This design was run with a modified .lib file in place of the original IHP SG13G2 PDK's. Gate delays, capacitances and power were changed (see the excerpt below), so these are not the results of the original IHP SG13G2. The PDK's .lef, .gds and wire RC files are unchanged.

File: config.mk
export PLATFORM = ihp-sg13g2
export DESIGN_NAME = updown_cnt_sequencer
export DESIGN_NICKNAME = d
export VERILOG_FILES = /design/src/rtl/updown_cnt_sequencer.sv
export SDC_FILE = /design/constraint.sdc
export NUM_CORES = 1
export LEC_CHECK = 0
export CORE_AREA = 22 22 116 119
export CTS_CLUSTER_SIZE = 7
export DETAILED_ROUTE_END_ITERATION = 8
export DIE_AREA = 0 0 138 141
export DONT_BUFFER_PORTS = 1
export LIB_FILES = /design/modified/sg13g2_stdcell_typ_1p20V_25C.lib
export PLACE_DENSITY = 0.75
export SLEW_MARGIN = 5
export SYNTH_ARGS = -nofsm -noshare
export SYNTH_HDL_FRONTEND = slang
export SYNTH_SLANG_ARGS = --single-unit
export TNS_END_PERCENT = 30
File: constraint.sdc
create_clock -name clk -period 1.84 [get_ports clk]
set_input_delay 0.092 -clock clk [delete_from_list [all_inputs] [get_ports clk]]
set_output_delay 0.092 -clock clk [all_outputs]
set_load 0.01 [all_outputs]
File: src/rtl/updown_cnt_sequencer.sv
// updown_cnt_sequencer: command-driven controller for an up/down counter.
// Accepts {direction, length} run commands into a small FIFO. It drives count_en
// and up_down so the counter counts exactly <length> enabled cycles in the
// requested direction. Then it starts the next queued run.
module updown_cnt_sequencer #(
  parameter int LEN_W  = 8,
  parameter int QDEPTH = 4
) (
  input  logic                     clk,
  input  logic                     reset_n,
  input  logic                     cmd_valid,
  output logic                     cmd_ready,
  input  logic                     cmd_dir,
  input  logic [LEN_W-1:0]         cmd_len,
  input  logic                     pause,
  input  logic                     abort,
  output logic                     count_en,
  output logic                     up_down,
  output logic                     busy,
  output logic                     done,
  output logic [LEN_W-1:0]         run_cnt,
  output logic [$clog2(QDEPTH):0]  cmd_level
);

  localparam int PTR_W = $clog2(QDEPTH);

  typedef enum logic [1:0] {
    IDLE = 2'd0,
    RUN  = 2'd1,
    DONE = 2'd2
  } state_t;

  state_t             state_q, state_d;
  logic [LEN_W-1:0]   run_cnt_q, run_cnt_d;
  logic               dir_q, dir_d;
  logic [PTR_W:0]     wr_ptr_q, wr_ptr_d;
  logic [PTR_W:0]     rd_ptr_q, rd_ptr_d;

  logic               fifo_dir_q [QDEPTH];
  logic [LEN_W-1:0]   fifo_len_q [QDEPTH];

  logic [PTR_W:0]     level;
  logic               full;
  logic               push;
  logic               pop;
  logic               head_dir;
  logic [LEN_W-1:0]   head_len;

  // FIFO occupancy and the handshake; a pop this cycle only frees a slot next cycle
  always_comb begin
    level     = wr_ptr_q - rd_ptr_q;
    full      = (level == (PTR_W+1)'(QDEPTH));
    cmd_ready = ~full & ~abort & reset_n;
    push      = cmd_valid & cmd_ready;
    head_dir  = fifo_dir_q[rd_ptr_q[PTR_W-1:0]];
    head_len  = fifo_len_q[rd_ptr_q[PTR_W-1:0]];
  end

  // Next-state logic: abort overrides everything, otherwise walk IDLE -> RUN -> DONE
  always_comb begin
    state_d   = state_q;
    run_cnt_d = run_cnt_q;
    dir_d     = dir_q;
    pop       = 1'b0;
    wr_ptr_d  = wr_ptr_q + (PTR_W+1)'(push);
    rd_ptr_d  = rd_ptr_q;
    if (abort) begin
      state_d   = IDLE;
      run_cnt_d = '0;
      wr_ptr_d  = '0;
      rd_ptr_d  = '0;
    end else begin
      case (state_q)
        IDLE: begin
          if (level != '0) begin
            pop       = 1'b1;
            dir_d     = head_dir;
            run_cnt_d = head_len;
            state_d   = (head_len != '0) ? RUN : DONE;
          end
        end
        RUN: begin
          if (!pause) begin
            run_cnt_d = run_cnt_q - LEN_W'(1);
            if (run_cnt_q == LEN_W'(1)) begin
              state_d = DONE;
            end
          end
        end
        DONE: begin
          state_d = IDLE;
        end
        default: begin
          state_d = IDLE;
        end
      endcase
      rd_ptr_d = rd_ptr_q + (PTR_W+1)'(pop);
    end
  end

  // Controller state, direction, remaining count and FIFO pointers
  always_ff @(posedge clk) begin
    if (!reset_n) begin
      state_q   <= IDLE;
      run_cnt_q <= '0;
      dir_q     <= 1'b1;
      wr_ptr_q  <= '0;
      rd_ptr_q  <= '0;
    end else begin
      state_q   <= state_d;
      run_cnt_q <= run_cnt_d;
      dir_q     <= dir_d;
      wr_ptr_q  <= wr_ptr_d;
      rd_ptr_q  <= rd_ptr_d;
    end
  end

  // Command storage; contents need no reset because the pointers define validity
  always_ff @(posedge clk) begin
    if (push) begin
      fifo_dir_q[wr_ptr_q[PTR_W-1:0]] <= cmd_dir;
      fifo_len_q[wr_ptr_q[PTR_W-1:0]] <= cmd_len;
    end
  end

  // Counter controls and status; count_en drops in the abort cycle itself
  always_comb begin
    count_en  = (state_q == RUN) & ~pause & ~abort;
    up_down   = dir_q;
    done      = (state_q == DONE);
    busy      = (state_q != IDLE) | (level != '0);
    run_cnt   = run_cnt_q;
    cmd_level = level;
  end

endmodule

File: ihp-sg13g2_excerpts/config.mk
# From ihp-sg13g2/config.mk (excerpt)
# A value set with ?= is a default, which the design's own settings replace.
export DONT_USE_CELLS += \
sg13g2_lgcp_1 \
sg13g2_sighold \
sg13g2_slgcp_1 \
sg13g2_dfrbp_2
export IO_PLACER_V ?= Metal2
export IO_PLACER_H ?= Metal3
export MIN_ROUTING_LAYER    ?= Metal2
export MAX_ROUTING_LAYER    ?= Metal5
File: ihp-sg13g2_excerpts/tech.lef
# From ihp-sg13g2/lef/sg13g2_tech.lef (excerpt)
LAYER Metal1
  TYPE ROUTING ;
  DIRECTION HORIZONTAL ;
  PITCH 0.42 ;
  WIDTH 0.16 ;
END Metal1
LAYER Metal2
  TYPE ROUTING ;
  DIRECTION VERTICAL ;
  PITCH 0.48 ;
  WIDTH 0.20 ;
END Metal2
LAYER Metal3
  TYPE ROUTING ;
  DIRECTION HORIZONTAL ;
  PITCH 0.42 ;
  WIDTH 0.20 ;
END Metal3
LAYER Metal4
  TYPE ROUTING ;
  DIRECTION VERTICAL ;
  PITCH 0.48 ;
  WIDTH 0.20 ;
END Metal4
LAYER Metal5
  TYPE ROUTING ;
  DIRECTION HORIZONTAL ;
  PITCH 0.42 ;
  WIDTH 0.20 ;
END Metal5
# From ihp-sg13g2/lef/sg13g2_stdcell.lef (excerpt)
SITE CoreSite
  CLASS CORE ;
  SIZE 0.48 BY 3.78 ;
END CoreSite
File: ihp-sg13g2_excerpts/setRC.tcl
# From ihp-sg13g2/setRC.tcl (excerpt)
# Resistance in kohm and capacitance in pF, per um of wire. Final timing uses extracted values instead.
set_layer_rc -layer Metal2 -resistance 2.53519E-03 -capacitance 1.69121E-04
set_layer_rc -layer Metal3 -resistance 1.54329E-03 -capacitance 1.82832E-04
set_layer_rc -layer Metal4 -resistance 6.31424E-04 -capacitance 1.66454E-04
set_layer_rc -layer Metal5 -resistance 6.84051E-04 -capacitance 8.57431E-05
set_wire_rc -signal -resistance 2.07259E-03 -capacitance 1.73072E-04
set_wire_rc -clock -resistance 2.48603E-03 -capacitance 1.44812E-04
File: ihp-sg13g2_excerpts/modified/cells.lib
/* modified .lib (not the original values) */
/* An excerpt, not the whole library; the values are the modified ones that the flow read. It holds,
   for a selection of cell families, the type with the most instances after synthesis of the first
   run. It also covers part of the worst setup path after synthesis of the first run. Delay tables
   are given for some arcs of that path, cut to the rows and columns near its slews and loads. Of an
   arc's conditions, only those that set its delay on the path are kept. Further tables are
   examples, with their first few index points only. Everything else is left out. */
/* /design/modified/sg13g2_stdcell_typ_1p20V_25C.lib (modified) */
library (sg13g2_stdcell_typ_1p20V_25C) {
  delay_model : table_lookup;
  capacitive_load_unit (1,pf);
  leakage_power_unit : "1pW";
  time_unit : "1ns";
  voltage_unit : "1V";
  nom_voltage : 1.2;
  power_lut_template (POWER_7x7ds1) {
    variable_1 : input_transition_time;
    variable_2 : total_output_net_capacitance;
  }
  lu_table_template (TIMING_DELAY_7x7ds1) {
    variable_1 : input_net_transition;
    variable_2 : total_output_net_capacitance;
  }
  power_lut_template (passive_POWER_7x1ds1) {
    variable_1 : input_transition_time;
  }
  cell (sg13g2_a21oi_1) {
    area : 9.072;
    cell_leakage_power : 127.069;
    pin (Y) {
      direction : "output";
      function : "!((A1*A2)+B1)";
      max_capacitance : 0.3;
      timing () {
        related_pin : "A1";
        timing_sense : negative_unate;
        timing_type : combinational;
        cell_rise (TIMING_DELAY_7x7ds1) {
          index_1 ("0.0186, 0.0966");
          index_2 ("0.001, 0.0234, 0.039");
          values ( \
            "0.0717726, 0.273416, 0.411166", \
            "0.111151, 0.323078, 0.461477" \
          );
        }
      }
    }
    pin (A1) {
      direction : "input";
      capacitance : 0.0037674;
    }
    pin (A2) {
      direction : "input";
      capacitance : 0.00381186;
    }
    pin (B1) {
      direction : "input";
      capacitance : 0.00359786;
    }
  }
  cell (sg13g2_and2_1) {
    area : 9.072;
    cell_leakage_power : 195.406;
    pin (X) {
      direction : "output";
      function : "(A*B)";
      max_capacitance : 0.3;
      timing () {
        related_pin : "B";
        timing_sense : positive_unate;
        timing_type : combinational;
        cell_rise (TIMING_DELAY_7x7ds1) {
          index_1 ("0.174, 0.3294");
          index_2 ("0.001, 0.0234, 0.039");
          values ( \
            "0.180604, 0.284724, 0.348968", \
            "0.225298, 0.333128, 0.397257" \
          );
        }
      }
    }
    pin (A) {
      direction : "input";
      capacitance : 0.00389012;
    }
    pin (B) {
      direction : "input";
      capacitance : 0.00388026;
    }
  }
  cell (sg13g2_buf_1) {
    area : 7.2576;
    cell_leakage_power : 131.277;
    pin (X) {
      direction : "output";
      function : "A";
      max_capacitance : 0.3;
    }
    pin (A) {
      direction : "input";
      capacitance : 0.00244446;
    }
  }
  cell (sg13g2_buf_4) {
    area : 14.5152;
    pin (X) {
      direction : "output";
      function : "A";
      max_capacitance : 1.2;
      timing () {
        related_pin : "A";
        timing_sense : positive_unate;
        timing_type : combinational;
        cell_fall (TIMING_DELAY_7x7ds1) {
          index_1 ("0.0186, 0.0966, 0.174");
          index_2 ("0.001, 0.0936");
          values ( \
            "0.098038, 0.198834", \
            "0.156757, 0.259136", \
            "0.195504, 0.301159" \
          );
        }
      }
    }
    pin (A) {
      direction : "input";
      capacitance : 0.00399832;
    }
  }
  cell (sg13g2_buf_8) {
    area : 23.5872;
    pin (X) {
      direction : "output";
      function : "A";
      max_capacitance : 2.4;
      timing () {
        related_pin : "A";
        timing_sense : positive_unate;
        timing_type : combinational;
        cell_rise (TIMING_DELAY_7x7ds1) {
          index_1 ("0.0186, 0.0966");
          index_2 ("0.001, 0.1872");
          values ( \
            "0.0877165, 0.202076", \
            "0.147075, 0.263281" \
          );
        }
      }
    }
    pin (A) {
      direction : "input";
      capacitance : 0.00925104;
    }
  }
  cell (sg13g2_dfrbpq_1) {
    area : 48.9888;
    cell_leakage_power : 500.306;
    pin (Q) {
      direction : "output";
      function : "IQ";
      max_capacitance : 0.3;
      timing () {
        related_pin : "CLK";
        timing_sense : non_unate;
        timing_type : rising_edge;
        cell_rise (TIMING_DELAY_7x7ds1) {
          index_1 ("0.0186, 0.0966");
          index_2 ("0.001, 0.0234");
          values ( \
            "0.146933, 0.208263", \
            "0.18225, 0.24412" \
          );
        }
      }
    }
    pin (CLK) {
      direction : "input";
      capacitance : 0.00324053;
      internal_power () {
        rise_power (passive_POWER_7x1ds1) {
          index_1 ("0.0186, 0.0966, 0.174");
          values ( \
            "0.0119305, 0.0115133, 0.0115419" \
          );
        }
      }
    }
    pin (D) {
      direction : "input";
      capacitance : 0.00166096;
    }
    pin (RESET_B) {
      direction : "input";
      capacitance : 0.00595139;
    }
    ff (IQ,IQN) {
      clear : "RESET_B'";
      clocked_on : "CLK";
      next_state : "D";
    }
  }
  cell (sg13g2_inv_1) {
    area : 5.4432;
    cell_leakage_power : 54.1828;
    pin (Y) {
      direction : "output";
      function : "!(A)";
      max_capacitance : 0.3;
      timing () {
        related_pin : "A";
        timing_sense : negative_unate;
        timing_type : combinational;
        cell_rise (TIMING_DELAY_7x7ds1) {
          index_1 ("0.0186, 0.0966, 0.174");
          index_2 ("0.001, 0.0234");
          values ( \
            "0.0205647, 0.0848969", \
            "0.0398334, 0.127379", \
            "0.0494593, 0.16103" \
          );
        }
      }
    }
    pin (A) {
      direction : "input";
      capacitance : 0.00369901;
    }
  }
  cell (sg13g2_mux2_1) {
    area : 18.144;
    cell_leakage_power : 261.119;
    pin (X) {
      direction : "output";
      function : "(!S*A0)+(S*A1)";
      max_capacitance : 0.3;
      timing () {
        related_pin : "S";
        timing_sense : negative_unate;
        timing_type : combinational;
        when : "(A0 * !A1)";
        cell_rise (TIMING_DELAY_7x7ds1) {
          index_1 ("0.0186, 0.0966");
          index_2 ("0.001, 0.0234");
          values ( \
            "0.0959165, 0.153387", \
            "0.123556, 0.181113" \
          );
        }
      }
      internal_power () {
        related_pin : "S";
        rise_power (POWER_7x7ds1) {
          index_1 ("0.0186, 0.0966");
          index_2 ("0.001, 0.0234, 0.039");
          values ( \
            "0.00980291, 0.010214, 0.0102437", \
            "0.00970426, 0.0100945, 0.0101575" \
          );
        }
      }
    }
    pin (A0) {
      direction : "input";
      capacitance : 0.00322544;
    }
    pin (A1) {
      direction : "input";
      capacitance : 0.00334615;
    }
    pin (S) {
      direction : "input";
      capacitance : 0.00585836;
    }
  }
  cell (sg13g2_nand2b_1) {
    area : 9.072;
    cell_leakage_power : 88.7464;
    pin (Y) {
      direction : "output";
      function : "!(!A_N*B)";
      max_capacitance : 0.3;
    }
    pin (A_N) {
      direction : "input";
      capacitance : 0.00340811;
    }
    pin (B) {
      direction : "input";
      capacitance : 0.00459856;
    }
  }
  cell (sg13g2_nand4_1) {
    area : 10.8864;
    pin (Y) {
      direction : "output";
      function : "!(A*B*C*D)";
      max_capacitance : 0.3;
      timing () {
        related_pin : "D";
        timing_sense : negative_unate;
        timing_type : combinational;
        cell_fall (TIMING_DELAY_7x7ds1) {
          index_1 ("0.0186, 0.0966, 0.174, 0.3294");
          index_2 ("0.001, 0.0234");
          values ( \
            "0.11365, 0.357419", \
            "0.149048, 0.397279", \
            "0.173305, 0.429407", \
            "0.208911, 0.485001" \
          );
        }
      }
    }
    pin (A) {
      direction : "input";
      capacitance : 0.00436397;
    }
    pin (B) {
      direction : "input";
      capacitance : 0.00457572;
    }
    pin (C) {
      direction : "input";
      capacitance : 0.00460419;
    }
    pin (D) {
      direction : "input";
      capacitance : 0.004559;
    }
  }
  cell (sg13g2_nor2_1) {
    area : 7.2576;
    cell_leakage_power : 69.6557;
    pin (Y) {
      direction : "output";
      function : "!(A+B)";
      max_capacitance : 0.3;
      timing () {
        related_pin : "A";
        timing_sense : negative_unate;
        timing_type : combinational;
        cell_rise (TIMING_DELAY_7x7ds1) {
          index_1 ("0.0186, 0.0966");
          index_2 ("0.001, 0.0234");
          values ( \
            "0.0373336, 0.153896", \
            "0.0583934, 0.181596" \
          );
        }
      }
      internal_power () {
        related_pin : "B";
        rise_power (POWER_7x7ds1) {
          index_1 ("0.0186, 0.0966");
          index_2 ("0.001, 0.0234, 0.039");
          values ( \
            "0.00231879, 0.0027525, 0.0027551", \
            "0.0022322, 0.00248956, 0.00252643" \
          );
        }
      }
    }
    pin (A) {
      direction : "input";
      capacitance : 0.00419614;
    }
    pin (B) {
      direction : "input";
      capacitance : 0.0040283;
    }
  }
  cell (sg13g2_o21ai_1) {
    area : 9.072;
    cell_leakage_power : 174.763;
    pin (Y) {
      direction : "output";
      function : "!((A1+A2)*B1)";
      max_capacitance : 0.3;
      timing () {
        related_pin : "A1";
        timing_sense : negative_unate;
        timing_type : combinational;
        cell_rise (TIMING_DELAY_7x7ds1) {
          index_1 ("0.0186, 0.0966");
          index_2 ("0.001, 0.0234");
          values ( \
            "0.0568153, 0.190083", \
            "0.0810461, 0.217627" \
          );
        }
      }
    }
    pin (A1) {
      direction : "input";
      capacitance : 0.0047876;
    }
    pin (A2) {
      direction : "input";
      capacitance : 0.00474365;
    }
    pin (B1) {
      direction : "input";
      capacitance : 0.00455767;
    }
  }
  cell (sg13g2_or2_1) {
    area : 9.072;
    cell_leakage_power : 102.257;
    pin (X) {
      direction : "output";
      function : "(A+B)";
      max_capacitance : 0.3;
      timing () {
        related_pin : "A";
        timing_sense : positive_unate;
        timing_type : combinational;
        cell_rise (TIMING_DELAY_7x7ds1) {
          index_1 ("0.0186, 0.0966, 0.174");
          index_2 ("0.001, 0.0234");
          values ( \
            "0.074404, 0.16149", \
            "0.12346, 0.211237", \
            "0.155096, 0.24402" \
          );
        }
      }
    }
    pin (A) {
      direction : "input";
      capacitance : 0.00338219;
    }
    pin (B) {
      direction : "input";
      capacitance : 0.00314705;
    }
  }
  cell (sg13g2_tiehi) {
    area : 7.2576;
    cell_leakage_power : 55.1628;
    pin (L_HI) {
      direction : "output";
      function : "1";
    }
  }
  cell (sg13g2_xnor2_1) {
    area : 14.5152;
    cell_leakage_power : 251.249;
    pin (Y) {
      direction : "output";
      function : "!(A^B)";
      max_capacitance : 0.3;
    }
    pin (A) {
      direction : "input";
      capacitance : 0.00854512;
    }
    pin (B) {
      direction : "input";
      capacitance : 0.00773423;
    }
  }
  cell (sg13g2_xor2_1) {
    area : 14.5152;
    pin (X) {
      direction : "output";
      function : "(A^B)";
      max_capacitance : 0.3;
      timing () {
        related_pin : "B";
        timing_sense : positive_unate;
        timing_type : combinational;
        when : "!A";
        cell_rise (TIMING_DELAY_7x7ds1) {
          index_1 ("0.0186, 0.0966");
          index_2 ("0.001, 0.0234");
          values ( \
            "0.109294, 0.296887", \
            "0.155017, 0.345781" \
          );
        }
      }
    }
    pin (A) {
      direction : "input";
      capacitance : 0.00873281;
    }
    pin (B) {
      direction : "input";
      capacitance : 0.00780613;
    }
  }
}
(results with the modified .lib)
Use of the excerpt's cells after synthesis of the first run
cells by type
  library cell                   count  area of all instances (sq um)
  dfrbpq_1                       53     2596.4
  mux2_1                         39     707.6
  nor2_1                         17     123.4
  o21ai_1                        11     99.8
  nand2b_1                       10     90.7
  a21oi_1                        9      81.6
  and2_1                         9      81.6
  xnor2_1                        6      87.1
  xor2_1                         6      87.1
  buf_1                          5      36.3
  buf_8                          4      94.3
  buf_4                          4      58.1
  nand4_1                        3      32.7
  or2_1                          3      27.2
  inv_1                          2      10.9
  tiehi                          1      7.3
  types not in the excerpt (12)  46     720.1
  total                          228    4942.2

Cell delays on the worst setup path before layout of the first run
No wires, ideal clock.

start of the path
  path type = register to register
  launch clock arrival = 0.0000 ns

arcs
  library cell  timing arc  transitions  slew at the input (ns)  output load (pF)  arc delay (ns)  output arrival (ns)
  dfrbpq_1      CLK->Q      rise->rise   0.0000                  0.0094            0.1615          0.1615
  buf_8         A->X        rise->rise   0.0464                  0.0450            0.1361          0.2976
  xor2_1        B->X        rise->rise   0.0577                  0.0168            0.2661          0.5636
  nand3b_1      A_N->Y      rise->rise   0.2433                  0.0220            0.2538          0.8174
  and2_1        B->X        rise->rise   0.1825                  0.0125            0.2367          1.0541
  nand4_1       D->Y        rise->fall   0.0969                  0.0038            0.1805          1.2346
  buf_4         A->X        fall->fall   0.1270                  0.0522            0.2293          1.4639
  mux2_1        S->X        fall->rise   0.0885                  0.0016            0.1224          1.5863

at the end point
  arrival time = 1.5863 ns
  data required time = 1.7304 ns
  setup slack = 0.1441 ns

(results with the modified .lib)
==> impl_results.md, run 1 <==
* Status: complete, no violations
* Layout overhead on the synthesized area at 19.2%
* PortBufs at 0
* Hold Path Stages at 3
* Most common cell after layout, fill and taps aside: tiehi
* Final setup fails at 0
* Detailed Routing Iterations Pass 1 at 4
* Placed instance area at ~5400 um^2
* TritonCTS buffer count at 9
* Synth top area share at 0.525
* Synth Warn # at 1
* Htree depth at 3
* Fmax at approximately 0.57 GHz
* Gr usage total at 0.0605
* Routability congestion estimate at around 0.50
* RSZ-0062 raised after global routing: yes
* Seq/Total Area, Yosys at 0.525
* Largest net degree at the start of global routing at 9
* I/O pin total at 30
* Die Ht at around 140 um
* Clock tree buffer depth at 2
* Cell area after synthesis at 4940 um^2
* Nets at ~340
* Worst skew pair latency at around 0.41 ns
* Die area at approximately 20000 um^2
* Starting Density at 0.559
* Clk pin slew, worst setup/hold paths at 0.09 ns
* Antenna violations before repair at 0
* Crit path time final at approximately 1.8 ns
* DR vias at 1856
* DR iter-0 viols at 75
* Wirelength per Cell at roughly 26 um
* Via density at between 5 and 6
* Tightest Pin Transition at 0.473 ns
* Root buffer cell: buf_4
* Antenna cells at 0
* Slowest stage cell, crit path: and2_1
* Core area at 8850 um^2
* Leak pwr at approximately 220 nW
* Fin Hold WS at roughly 0.14 ns
* Syn Area/Cell at 21.7 um^2
* VDD IR-drop max at roughly 0.003 V
* Crit. End Element: flip-flop
* DRC errors left at 0
* Type of the tightest min-delay check: primary input to flip-flop
* Most frequent cells in the layout: tiehi (53), dfrbpq_1 (52), mux2_1 (39), buf_1 (21), nor2_1 (17)
* PwrDens at 474 nW/um^2
* Area contributors post-synth: dfrbpq_1 (53%), mux2_1 (14%), mux4_1 (6.9%)
* WP buf/inv at 3
* Crit path largest cell delay at 0.24 ns
* Endpoints failing hold at 0
* Seq cells post-synth at 53
* CP Launch Type: flip-flop
* Final period util at 0.955
* Tapcell count at 0
* Max-fanout violation count at 0
* Detailed placement HPWL at between 6 and 7 mm
* TritonCTS clock tree: built
* Vias in the first global route at roughly 2000
* Crit. path cell count at 8
* CP Class: flip-flop to flip-flop
* CP max FO at 6
* Mapped Cells at between 200 and 250
* Max Slew Vio Count at 0
* Global-route wire length before repair at 13.0 mm
* Post-Route WL at between 8 and 9 mm
* Routed Antenna Nets at 0
* Crit path cell chain: xor2_1 > buf_1 > nand3b_1 > buf_2 > buf_1 > and2_1 > nand3b_1 > nand3_1
* Row count at 25
* Synth area leader: dfrbpq_1
* Critical Path RT at between 2 and 2.5 ns
* CTS sink count at 53
* Finished Cell Area at roughly 6000 um^2
* WP data arrival at slightly above 2 ns
* Gr ovfl total at 0
* Max_cap viols at 0
* Fraction of layout cells with a size suffix above 1 at 0.0798
* Die Wd at 138 um
* Cell family with most CP delay: simple AND/OR/NAND/NOR gates
* Max transition margin at 0.811
* Worst reg2reg path depth at 8
* Setup Skew at 0.0149 ns
* Post-synth cell types at 28
timing repair:
action | CTS | global route
pin swaps | 0 | 8
hold endpoints to repair | 42 | 0
setup endpoints to repair | 4 | 42
hold buffers | 13 | 0
setup buffers | 2 | 7
resized for setup | 3 | 14
worst min-delay path, stage by stage:
cell and delay (ns):
nand2b_1 0.09, or4_1 0.21, mux2_1 0.13
through the flow:
| step | setup slack, ns | setup TNS, ns | cells | utilization | power, mW |
|---|---|---|---|---|---|
| finish | 0.0833 | 0 | 326 | 0.666 | 2.79 |
| CTS | -0.00418 | -0.00719 | 319 | 0.650 | 2.79 |
| detailed placement | 0.0203 | 0 | 292 | 0.606 | 2.26 |
| floorplan | 0.144 | 0 | 280 | - | 2.20 |
| global placement | 0.0335 | 0 | 292 | 0.606 | 2.25 |
| global route | -0.0460 | -0.436 | 326 | 0.666 | 2.88 |
cell families after synthesis:
family | count (synthesis) | synth area share
other | 1 | 0.00147
buffers and inverters | 16 | 0.0422
AOI/OAI and AO/OA | 27 | 0.0528
DFF | 53 | 0.525
muxes | 48 | 0.213
and+or+nand+nor | 71 | 0.130
xor gates and xnor gates | 12 | 0.0352
state kept, by name, summed over array words and instances (netlist names):
register    flops
rd_ptr_q        3
fifo_dir_q      4
run_cnt         8
state_q         2
up_down         1
wr_ptr_q        3
fifo_len_q     32
where the power goes:
part / switching (mW) / total, mW / internal [mW]
combinational: 0.168 / 0.388 / 0.220
sequential: 0.0591 / 1.88 / 1.82
clock: 0.269 / 0.520 / 0.251
total: 0.497 / 2.79 / 2.29
synthesized netlist by cell type, drive strengths merged:
master and instances:
dfrbpq 53, mux2 39, nor2 17, buf 14, o21ai 11, nand2b 10, a21oi 9, and2 9
mux4 9, nand2 7, a22oi 6, xnor2 6, xor2 6, nor4 5, nand3 4, nand3b 4
nand4 3, nor2b 3, nor3 3, or2 3, inv 2, or4 2, a221oi 1, or3 1
tiehi 1
routing by layer:
metal,wire (um),global-route usage,share of wire
Metal3,3750,0.0970,0.45
Metal4,58,0,0.0069
Metal2,4550,0.153,0.54
Metal5,0,0,0
area by class of cell:
cell class,instances,area (um^2)
Clock inverter,3,16.3
Inverter,2,10.9
Clock buffer,9,131
Sequential cell,53,2600
Tie cell,53,385
Timing Repair Buffer,48,611
Fill cell,400,2950
Multi-Input combinational cell,158,2140
path summary, 6_finish.rpt:
check                                 startpoint                to  slack [ns]
worst max register to register       rd_ptr_q[0]           up_down        0.08
worst min register to register  fifo_len_q[2][4]  fifo_len_q[2][4]        0.30
worst max-delay path                 rd_ptr_q[0]           up_down        0.08
worst min-delay path                     reset_n  fifo_len_q[0][0]        0.14
No activity file was read; power rests on OpenSTA's default activity.
==> run 2: changes to the inputs <==
CORE_AREA = 22 22 93 149   (was 22 22 116 119)
DIE_AREA = 0 0 115 171   (was 0 0 138 141)
(results with the modified .lib)
==> impl_results.md, run 2 (same netlist as run 1, synthesis figures left out) <==
* Worst reg2reg path depth at 7
* Post-Route WL at around 8.5 mm
* Wirelength per Cell at between 20 and 30 um
* Max transition margin at 0.857
* Htree depth at 3
* Final period util at 0.972
* Final setup fails at 0
* Via density at just over 6
* PwrDens at between 400 and 500 nW/um^2
* Endpoints failing hold at 0
* VDD IR-drop max at between 0.004 and 0.005 V
* TritonCTS clock tree: built
* Global-route wire length before repair at 12.9 mm
* Die area at a little under 20000 um^2
* PortBufs at 0
* Starting Density at 0.562
* Setup Skew at ~0.011 ns
* CP max FO at 4
* Most frequent cells in the layout: tiehi (53), dfrbpq_1 (51), mux2_1 (39), buf_1 (19), nor2_1 (17)
* Tightest Pin Transition at 0.358 ns
* Max Slew Vio Count at 0
* Crit. End Element: flip-flop
* Type of the tightest min-delay check: primary input to flip-flop
* Critical Path RT at ~2.1 ns
* TritonCTS buffer count at 9
* Vias in the first global route at ~2000
* Largest net degree at the start of global routing at 9
* Antenna cells at 0
* R2R Path Start: rd_ptr_q[1]
* R2r setup slk at 0.05 ns
* Die Ht at 171 um
* Routed Antenna Nets at 0
* DRC errors left at 0
* Finished Cell Area at 5800 um^2
* Worst Hold End: fifo_len_q[2][0]
* CTS sink count at 53
* Antenna violations before repair at 0
* Fin Hold WS at about 0.026 ns
* CP Class: flip-flop to flip-flop
* WP data arrival at ~2.1 ns
* Most common cell after layout, fill and taps aside: tiehi
* Clock tree buffer depth at 2
* Fmax at 0.559 GHz
* Worst hold start: cmd_valid
* DR vias at about 2000
* Overall power at 2.78 mW
* Core area at just under 9000 um^2
* Routability congestion estimate at between 0.4 and 0.5
* Worst skew pair latency at between 0.4 and 0.5 ns
* CP Launch Type: flip-flop
* Leak pwr at between 200 and 250 nW
* RSZ-0062 raised after global routing: yes
* Hold Path Stages at 3
* Crit path time final at approximately 1.8 ns
* Gr usage total at 0.0627
* Largest register FFs at 32
* Tapcell count at 0
* DR iter-0 viols at ~140
* Detailed placement HPWL at between 6 and 7 mm
* Status: complete, no violations
* Max_cap viols at 0
* Detailed Routing Iterations Pass 1 at 5
* Row count at 33
* I/O pin total at 30
* Die Wd at between 100 and 150 um
* Nets at ~340
* Layout overhead on the synthesized area at 17.4%
* Clk pin slew, worst setup/hold paths at approximately 0.090 ns
* Gr ovfl total at 0
* FF-to-FF End: run_cnt[0]
* Fraction of layout cells with a size suffix above 1 at 0.0714
* Max-fanout violation count at 0
* Root buffer cell: buf_4
* Placed instance area at roughly 5400 um^2
run 2: cell types whose count changed in the layout (fill, tap and decap cells not counted):
cell | previous run | this run
nand2b_2 | 2 | 0
buf_8 | 5 | 3
buf_16 | 1 | 0
buf_1 | 21 | 19
nand2b_1 | 8 | 10
dfrbpq_1 | 52 | 51
buf_4 | 11 | 14
dfrbpq_2 | 1 | 2
buf_2 | 6 | 4
run 2: what timing repair did:
| item | 4_1_cts | 5_1_grt |
|---|---|---|
| setup buffers | 0 | 3 |
| gates resized for setup | 0 | 9 |
| hold buffers | 13 | 0 |
| endpoints found under the setup margin | 0 | 34 |
| hold endpoints to repair | 42 | 0 |
run 2: final cells by class:
| class | instances | area [um^2] |
|---|---|---|
| Fill cell | 440 | 3000 |
| Clock buffer | 9 | 131 |
| Timing Repair Buffer | 44 | 530 |
| Tie cell | 53 | 385 |
| Multi-Input combinational cell | 158 | 2130 |
| Inverter | 2 | 10.9 |
| Sequential cell | 53 | 2600 |
| Clock inverter | 3 | 16.3 |
run 2: per-stage QoR:
stage           util  std cells  setup WS, ns  setup TNS (ns)
2_1_floorplan      -        280         0.144               0
3_3_place_gp   0.611        294        0.0161               0
3_5_place_dp   0.611        294        0.0268               0
4_1_cts        0.652        319      0.000731               0
5_1_grt        0.659        322       -0.0503         -0.0503
6_report       0.659        322        0.0517               0
run 2: worst max-delay path, stage by stage (launching register included):
cell and delay (ns):
dfrbpq_1 0.23, xnor2_1 0.25, nand3b_1 0.28, buf_1 0.20, o21ai_1 0.21, buf_1 0.22
a21oi_1 0.14, a21oi_1 0.13
run 2: per-layer routing:
| layer | wire [um] | part of all wire | track usage |
|---|---|---|---|
| Metal5 | 0 | 0 | 0 |
| Metal4 | 445 | 0.053 | 0 |
| Metal3 | 3020 | 0.36 | 0.0789 |
| Metal2 | 5000 | 0.59 | 0.184 |
run 2: how the worst max path moves through the flow:
stage	cells after the start	from	slack, ns	end
global route	7	rd_ptr_q[1]	-0.05	run_cnt[0]
global placement	6	rd_ptr_q[1]	0.02	state_q[1]
CTS	6	rd_ptr_q[1]	0.0007	state_q[1]
floorplan	7	rd_ptr_q[0]	0.14	fifo_dir_q[1]
finish	7	rd_ptr_q[1]	0.05	run_cnt[0]
detailed placement	6	rd_ptr_q[1]	0.03	state_q[1]
run 2: power breakdown:
| part | internal (mW) | switching (mW) | total, mW |
|---|---|---|---|
| sequential | 1.82 | 0.0523 | 1.88 |
| clock | 0.251 | 0.269 | 0.520 |
| combinational | 0.211 | 0.170 | 0.381 |
| total | 2.29 | 0.491 | 2.78 |
